==> src/rtl/uart_cmd_rx.sv <==
// Console UART receiver: 8N1 deserialiser plus ASCII command-line parser.
// Emits one-cycle action pulses (code + argument) for the pet state logic.
module uart_cmd_rx #(
  parameter int DELAY_FRAMES = 234,
  parameter int CMD_TIMEOUT  = 27000000
) (
  input  logic       clk,
  input  logic       rst,
  input  logic       uart_rx,
  output logic [7:0] rx_byte,
  output logic       rx_byte_valid,
  output logic       frame_err,
  output logic       cmd_valid,
  output logic [2:0] cmd_code,
  output logic [3:0] cmd_arg,
  output logic       cmd_err
);

  localparam int CW = $clog2(DELAY_FRAMES + 1);
  localparam int TW = $clog2(CMD_TIMEOUT + 1);
  localparam logic [CW-1:0] HALF = CW'(DELAY_FRAMES / 2);
  localparam logic [CW-1:0] LAST = CW'(DELAY_FRAMES - 1);
  localparam logic [TW-1:0] TMAX = TW'(CMD_TIMEOUT);

  typedef enum logic [2:0] {
    R_IDLE, R_START, R_DATA, R_STOP, R_BREAK
  } rstate_t;

  typedef enum logic [1:0] {
    P_IDLE, P_CMD, P_ARG, P_DISCARD
  } pstate_t;

  rstate_t rstate;
  pstate_t pstate;

  logic          sync1, sync2, line;
  logic [CW-1:0] cnt;
  logic [2:0]    bit_idx;
  logic [7:0]    shreg;
  logic [TW-1:0] tcnt;
  logic [2:0]    pcode;
  logic [3:0]    parg;
  logic          frame_hit;

  function automatic logic is_term(input logic [7:0] b);
    return (b == 8'h0D) || (b == 8'h0A);
  endfunction

  function automatic logic is_hex(input logic [7:0] b);
    return (b >= 8'h30 && b <= 8'h39) ||
           (b >= 8'h41 && b <= 8'h46) ||
           (b >= 8'h61 && b <= 8'h66);
  endfunction

  function automatic logic [3:0] hex_val(input logic [7:0] b);
    logic [7:0] t;
    if (b <= 8'h39)      t = b - 8'h30;
    else if (b <= 8'h46) t = b - 8'h37;
    else                 t = b - 8'h57;
    return t[3:0];
  endfunction

  function automatic logic is_cmd(input logic [7:0] b);
    logic [7:0] u;
    u = (b >= 8'h61 && b <= 8'h7A) ? (b - 8'h20) : b;
    return (u == 8'h46) || (u == 8'h50) || (u == 8'h43) ||
           (u == 8'h53) || (u == 8'h4D) || (u == 8'h54) ||
           (u == 8'h3F);
  endfunction

  function automatic logic [2:0] cmd_val(input logic [7:0] b);
    logic [7:0] u;
    logic [2:0] c;
    u = (b >= 8'h61 && b <= 8'h7A) ? (b - 8'h20) : b;
    case (u)
      8'h46:   c = 3'd0;
      8'h50:   c = 3'd1;
      8'h43:   c = 3'd2;
      8'h53:   c = 3'd3;
      8'h4D:   c = 3'd4;
      8'h54:   c = 3'd5;
      default: c = 3'd6;
    endcase
    return c;
  endfunction

  always_ff @(posedge clk or posedge rst) begin
    if (rst) begin
      sync1 <= 1'b1;
      sync2 <= 1'b1;
    end else begin
      sync1 <= uart_rx;
      sync2 <= sync1;
    end
  end

  assign line = sync2;

  // Stop bit sampled low; the parser reacts in this same cycle.
  assign frame_hit = (rstate == R_STOP) && (cnt == LAST) && !line;

  always_ff @(posedge clk or posedge rst) begin
    if (rst) begin
      rstate        <= R_IDLE;
      cnt           <= '0;
      bit_idx       <= '0;
      shreg         <= '0;
      rx_byte       <= '0;
      rx_byte_valid <= 1'b0;
      frame_err     <= 1'b0;
    end else begin
      rx_byte_valid <= 1'b0;
      frame_err     <= 1'b0;
      case (rstate)
        R_IDLE: begin
          if (!line) begin
            rstate <= R_START;
            cnt    <= '0;
          end
        end
        R_START: begin
          if (cnt == HALF) begin
            cnt     <= '0;
            bit_idx <= '0;
            rstate  <= line ? R_IDLE : R_DATA;
          end else begin
            cnt <= cnt + CW'(1);
          end
        end
        R_DATA: begin
          if (cnt == LAST) begin
            cnt     <= '0;
            shreg   <= {line, shreg[7:1]};
            bit_idx <= bit_idx + 3'd1;
            if (bit_idx == 3'd7) rstate <= R_STOP;
          end else begin
            cnt <= cnt + CW'(1);
          end
        end
        R_STOP: begin
          if (cnt == LAST) begin
            cnt <= '0;
            if (line) begin
              rx_byte       <= shreg;
              rx_byte_valid <= 1'b1;
              rstate        <= R_IDLE;
            end else begin
              frame_err <= 1'b1;
              rstate    <= R_BREAK;
            end
          end else begin
            cnt <= cnt + CW'(1);
          end
        end
        R_BREAK: begin
          if (line) rstate <= R_IDLE;
        end
        default: rstate <= R_IDLE;
      endcase
    end
  end

  always_ff @(posedge clk or posedge rst) begin
    if (rst) begin
      pstate    <= P_IDLE;
      tcnt      <= '0;
      pcode     <= '0;
      parg      <= '0;
      cmd_valid <= 1'b0;
      cmd_code  <= '0;
      cmd_arg   <= '0;
      cmd_err   <= 1'b0;
    end else begin
      cmd_valid <= 1'b0;
      cmd_err   <= 1'b0;
      if (frame_hit) begin
        cmd_err <= (pstate != P_DISCARD);
        pstate  <= P_DISCARD;
        tcnt    <= '0;
      end else if (rx_byte_valid) begin
        tcnt <= '0;
        case (pstate)
          P_IDLE: begin
            if (is_cmd(rx_byte)) begin
              pcode  <= cmd_val(rx_byte);
              parg   <= 4'd1;
              pstate <= P_CMD;
            end else if (!is_term(rx_byte)) begin
              cmd_err <= 1'b1;
              pstate  <= P_DISCARD;
            end
          end
          P_CMD: begin
            if (is_hex(rx_byte)) begin
              parg   <= hex_val(rx_byte);
              pstate <= P_ARG;
            end else if (is_term(rx_byte)) begin
              cmd_valid <= 1'b1;
              cmd_code  <= pcode;
              cmd_arg   <= parg;
              pstate    <= P_IDLE;
            end else begin
              cmd_err <= 1'b1;
              pstate  <= P_DISCARD;
            end
          end
          P_ARG: begin
            if (is_term(rx_byte)) begin
              cmd_valid <= 1'b1;
              cmd_code  <= pcode;
              cmd_arg   <= parg;
              pstate    <= P_IDLE;
            end else begin
              cmd_err <= 1'b1;
              pstate  <= P_DISCARD;
            end
          end
          default: begin
            if (is_term(rx_byte)) pstate <= P_IDLE;
          end
        endcase
      end else if (pstate == P_CMD || pstate == P_ARG) begin
        if (tcnt == TMAX) begin
          tcnt   <= '0;
          pstate <= P_IDLE;
        end else begin
          tcnt <= tcnt + TW'(1);
        end
      end else begin
        tcnt <= '0;
      end
    end
  end

endmodule

==> config.mk <==
export PLATFORM = asap7
export DESIGN_NAME = uart_cmd_rx
export DESIGN_NICKNAME = d
export VERILOG_FILES = /design/src/rtl/uart_cmd_rx.sv
export SDC_FILE = /design/constraint.sdc
export NUM_CORES = 1
export LEC_CHECK = 0
export ABC_CLOCK_PERIOD_IN_PS = 470
export BUFFER_PORTS_ARGS = -buffer_cell BUFx2_ASAP7_75t_R
export CAP_MARGIN = 20
export CORE_AREA = 1.5 1.5 15.9 16.1
export CORNER = BC
export DETAILED_ROUTE_END_ITERATION = 8
export DIE_AREA = 0 0 17.4 17.6
export SYNTH_ARGS = -nofsm -noshare
export SYNTH_HDL_FRONTEND = slang
export SYNTH_SLANG_ARGS = --single-unit
==> constraint.sdc <==
# times in ps, capacitances in fF
create_clock -name clk -period 470 [get_ports clk]
set_input_delay 23.5 -clock clk [delete_from_list [all_inputs] [get_ports clk]]
set_output_delay 23.5 -clock clk [all_outputs]
set_load 5 [all_outputs]
==> results of run 1 <==
sequential cells by signal, indices dropped and copies added, names as in the netlist:
signal         cells
shreg              8
rx_byte_valid      1
bit_idx            3
parg               4
tcnt              25
cnt                8
cmd_arg            4
rstate             3
pstate             2
cmd_valid          1
cmd_err            1
frame_err          1
rx_byte            8
sync1              1
pcode              3
line               1
cmd_code           3
final timing paths:
path / start / end / slack, ps / cells after the start
max in group asynchronous: rst / parg[3] / 409 / 3
min: rst / cmd_err / -4 / 2
min in group clk: uart_rx / sync1 / 9 / 4
max: rstate[2] / tcnt[18] / 181 / 7
min reg2reg: sync1 / line / 32 / 1
max reg2reg: rstate[2] / tcnt[18] / 181 / 7
kinds of logic after synthesis:
logic type             synth area share (%)
XOR/XNOR                               2.64
buffers and inverters                  5.92
AND/OR/NAND/NOR                        29.0
AO/OA/AOI/OAI                          14.8
other                                0.0714
flip-flops                             47.6
placed cells by master, fill, tap and decap left out, types with 7 or more instances in the layout:
master / netlist / routed
AOI21x1: 8 / 8
OR3x1: 20 / 20
BUFx2: 17 / 27
OAI21x1: 11 / 11
NOR2x1: 8 / 8
NAND2x1: 47 / 47
OA21x2: 28 / 28
TIEHIx1: 1 / 77
OR2x2: 14 / 14
AND4x1: 7 / 7
OR4x1: 12 / 12
AO21x1: 9 / 9
DFFASRHQNx1: 77 / 77
AND3x1: 34 / 34
BUFx4: 0 / 9
INVx1: 46 / 45
AND2x2: 17 / 17
metrics by stage:
stage | worst slack, ps | hold slack, ps | total power [mW] | util (%) | cell area, sq um
global placement | 190 | 24.9 | 0.153 | 32.9 | 67.7
finish | 181 | -3.64 | 0.321 | 34.1 | 70.0
detailed placement | 185 | 24.9 | 0.155 | 33.1 | 68.0
global route | 168 | 3.01 | 0.333 | 34.1 | 70.0
CTS | 182 | 1.39 | 0.325 | 34.1 | 70.0
floorplan | 205 | 13.5 | 0.152 | - | 64.6
routing by layer:
| metal | up-vias | GRT usage, % | share of wire (%) |
|---|---|---|---|
| M6 | 0 | 0 | 0 |
| M1 | 1535 | - | - |
| M7 | - | 0 | 0 |
| M3 | 145 | 8.50 | 52 |
| M4 | 26 | 1.75 | 5.8 |
| M2 | 2275 | 9.25 | 41 |
| M5 | 0 | 0.890 | 1.9 |
final cells by class:
cell class                 instances  area, sq um  area share (%)
sequential                        77         29.2            41.7
multi-input combinational        274         28.4            40.6
tie                               77         3.37            4.81
tap                              106         3.09            4.41
inverter                          47         2.08            2.98
timing repair buffer              25         2.07            2.96
clock buffer                      14         1.60            2.29
clock inverter                     2        0.175           0.250
power by group:
part | switching [mW] | leakage, nW | internal (mW)
logic | 0.0113 | 26.1 | 0.00208
clock network | 0.0850 | 1.40 | 0.0850
registers | 0.000453 | 7.77 | 0.137
total | 0.0967 | 35.3 | 0.224
==> impl_metrics.toml, run 1 <==
[run_status]
outcome = "finished with violations"
failed_checks = "hold timing"

[cts]
clk_latency_ps = 49
cts_buffer_depth = 2
cts_tree = "built"
cts_root_buf = "BUFx4"
htreeDepth = 3
cts_resized = 0
cts_hold_buffers = 3
postCtsSetupBuffers = 0
cts_buffers = 9
numClockSinks = 77
clk_pin_slew_worst_paths_ps = 17

[routing]
vias = 3981
drt_iter0_markers = 79
wl_m4_microns = 59
wl_m3_microns = 522
drt-total-wl_microns = 1010
drt_pass1_iterations = 4
drc = 0
ant_nets = 0
wl_per_cell_microns = 1.63
wl_m2_microns = 410
avgViaCountPerCell = 6.40

[logic_synthesis]
ys_types = 45
yosysWarnings = 1
async_flop_share_pct = 100
ys.flop_type = "DFFASRHQNx1"
netlist_top_cells_count = "DFFASRHQNx1 (77), NAND2x1 (47), INVx1 (46)"
synth_top_area_share_pct = 47.6
ys_seq_area_share_pct = 47.6
yosysMostFrequentCell = "DFFASRHQNx1"
synth_area_leader_cell = "DFFASRHQNx1"
synthesis.area_sq_um = 61.3
syn_inst = 419
synth.area.top_cells = "DFFASRHQNx1 (48%), NAND2x1 (6.7%), AND3x1 (4.9%)"
postSynthAreaPerCell_sq_um = 0.146
ys_ff_latch = 77

[worst_setup_path]
path_buf_inv = 2
cp_common_cell = "OR3x1"
cp_max_fo = 25
crit_required_ps = 515
cp-end-kind = "flop"
cp_top_family = "simple AND/OR/NAND/NOR gates"
slowest_stage = "DFFASRHQNx1"
path_cells = "INVx1 -> OR4x1 -> OR3x1 -> INVx2 -> OR3x1 -> NOR2x1 -> OA211x2"
cp_data_arrival_time_ps = 333
cp-start-kind = "flop"
slowest_delay_ps = 64
criticalPathCategory = "reg -> reg"

[timing]
setup_viol = 0
finalMaxSlewViolations = 0
fin_crit_ps = 289
worstMarginPinSlew_ps = 136
fin_skew_ps = 3.38
whs_ps = -3.64
rsz0062_at_grt = "false"
slew_headroom_pct = 57.5
clock.fmax_ghz = 3.46
tns_ps = 0
hold_viol = 6
period_share_pct = 61.5

[layout]
n_antenna_cell = 0
layoutNonFillerInstCount = 622
area_growth_pct = 14.2
layout-drive-gt1-share_pct = 26.9
nFillCells = 977
nNetsFinal = 514

[floorplan]
rows = 53
initial_core_util_pct = 29.8
die_area_sq_um = 306
boundaryPins = 22
fp.dieW_microns = 17.4
die_h_microns = 17.6
fp.coreArea_sq_um = 206

[min_path]
min_path_type = "in -> async"

[placed_design]
port_buffers = 21
hpwl_microns = 741
gp_congestion = 0.522
dp.cells = 603

[global_route]
grt.overflow.total = 0
grt_pass1_vias = 3632
grt.total_usage_pct = 4.19
grt_max_degree = 44
grt_pass1_wl_microns = 1710

[run]
cap_violations = 0

[power_and_ir_drop]
p_per_area_mw_per_mm2 = 4580
p_leak_nw = 35.3
worst_ir_drop_vdd_uv = 2090
No activity file was read; power rests on OpenSTA's default activity.
==> inputs of run 2 (changes only) <==
- ABC_CLOCK_PERIOD_IN_PS: 470 -> 245
- clock period: 470 -> 245 ps (I/O delays scaled with it)
==> run 2 against run 1 <==
Compared with the run above:
- die area is the same
- critical path type unchanged
- cell area rose by 5.1%
- the flow now finishes without violations
- sequential power increased by 91%
- clock-buffer cell count fell by 2
- fmax increased by 19%
- largest power group unchanged
- non-clock buffer count rose by 40
- critical path depth did not move
- sequential share of layout area shrank 2.0 points
==> impl_metrics.toml, run 2 (same netlist as run 1, synthesis figures left out) <==
[run_status]
outcome = "finished, final reports clean"

[floorplan]
boundaryPins = 22
die_area_sq_um = 306
fp.coreArea_sq_um = 206
fp.dieW_microns = 17.4
rows = 53
die_h_microns = 17.6
initial_core_util_pct = 29.8

[timing]
period_share_pct = 98.9
finalMaxSlewViolations = 0
hold_viol = 0
rsz0062_at_grt = "true"
fin_skew_ps = 3.45
setup_viol = 0
clock.fmax_ghz = 4.13
slew_headroom_pct = 70.5
whs_ps = 4.84
fin_crit_ps = 242
worstMarginPinSlew_ps = 94.4

[worst_setup_path]
cp_data_arrival_time_ps = 278
worst-r2r-cell-count = 7
cp_max_fo = 4
r2r_end = "tcnt[15]"
cp-start-kind = "flop"
r2r_start = "tcnt[2]"
crit_required_ps = 281
cp-end-kind = "flop"
criticalPathCategory = "reg -> reg"
rrSetupSlack_ps = 3

[cts]
cts_root_buf = "BUFx4"
htreeDepth = 3
clk_latency_ps = 48
cts_tree = "built"
cts_buffers = 9
clk_pin_slew_worst_paths_ps = 19
cts_buffer_depth = 2
numClockSinks = 77

[routing]
drt-total-wl_microns = 1060
avgViaCountPerCell = 6.20
wl_m2_microns = 421
wl_m4_microns = 68
drt_iter0_markers = 113
ant_nets = 0
wl_per_cell_microns = 1.60
vias = 4105
drc = 0
wl_m3_microns = 548
drt_pass1_iterations = 4

[global_route]
grt_pass1_vias = 3830
use_m4_pct = 1.86
grt.overflow.total = 0
grt.total_usage_pct = 4.37
m2_usage_pct = 9.46
gr-usage-m3_pct = 8.98
grt_pass1_wl_microns = 1770
busiest_layer = "M2"
grt_max_degree = 51

[layout]
final_util_pct = 35.8
multi_input_area_sq_um = 28.4
layoutNonFillerInstCount = 662
area_growth_pct = 20.1
regMostFlops = "tcnt"
nFillCells = 1000
final_cell_mix = "DFFASRHQNx1 (77), TIEHIx1 (77), NAND2x1 (47)"
largest_register_ffs = 25
layout-drive-gt1-share_pct = 32.4
n_antenna_cell = 0
regArea_sq_um = 29.2
nNetsFinal = 554

[placed_design]
gp_congestion = 0.533
hpwl_microns = 786
dp.cells = 632
port_buffers = 21

[power_and_ir_drop]
p_per_area_mw_per_mm2 = 8520
worst_ir_drop_vdd_uv = 2520
p_leak_nw = 41.4

[run]
cap_violations = 0

[min_path]
min_path_type = "in -> async"
run 2: cell types whose count changed in the layout (fill, tap and decap cells not counted):
cell and change:
BUFx8 +2, BUFx12 -1, BUFx3 +33, OR3x1 -1, BUFx6f +5, OR3x2 +1, BUFx16f -1, INVx4 +2
run 2: repair_timing:
item / CTS / global route
hold buffers: 6 / 0
endpoints found under the hold margin: 28 / 0
endpoints found under the setup margin: 1 / 10
pin swaps: 1 / 4
setup buffers: 2 / 6
resized for setup: 1 / 1
run 2: worst max-delay path by stage:
stage,from,end,slack [ps]
2_1_floorplan,tcnt[0],tcnt[20],-20
3_3_place_gp,tcnt[4],tcnt[20],-4
3_5_place_dp,tcnt[3],tcnt[20],-6
4_1_cts,tcnt[3],tcnt[15],2
5_1_grt,tcnt[4],tcnt[15],-1
6_report,tcnt[2],tcnt[15],3
run 2: cell type report:
cell class | instances | share of cell area (%)
Multi-Input combinational cell | 274 | 38.6
Clock buffer | 12 | 2.04
Sequential cell | 77 | 39.7
Tap cell | 106 | 4.20
Clock inverter | 4 | 0.475
Timing Repair Buffer | 65 | 7.59
Inverter | 47 | 2.83
Tie cell | 77 | 4.58
run 2: critical path, cell delays in order, from the launching register on:
cell and delay [ps]:
DFFASRHQNx1 45, OR5x2 40, OR5x2 42, BUFx6f 15
OR3x4 35, OR3x1 25, NAND2x1 9, AND3x1 18
run 2: metal layers:
| metal | part of all wire [%] | vias up |
|---|---|---|
| M1 | - | 1615 |
| M2 | 40 | 2325 |
| M3 | 52 | 138 |
| M4 | 6.4 | 27 |
| M5 | 2.0 | 0 |
| M6 | 0 | 0 |
| M7 | 0 | - |
run 2: where the power goes:
part           switching (mW)  internal [mW]
sequential           0.000270          0.263
clock                   0.175          0.162
combinational          0.0226        0.00394
total                   0.198          0.429
run 2: stage by stage:
step | worst slack [ps] | setup TNS, ps | total power [mW] | cell area [sq um]
floorplan | -19.7 | -51.0 | 0.292 | 64.6
global placement | -4.14 | -4.14 | 0.296 | 70.4
detailed placement | -6.43 | -6.43 | 0.296 | 70.4
CTS | 2.40 | 0 | 0.632 | 72.9
global route | -1.38 | -1.38 | 0.649 | 73.6
finish | 2.80 | 0 | 0.627 | 73.6
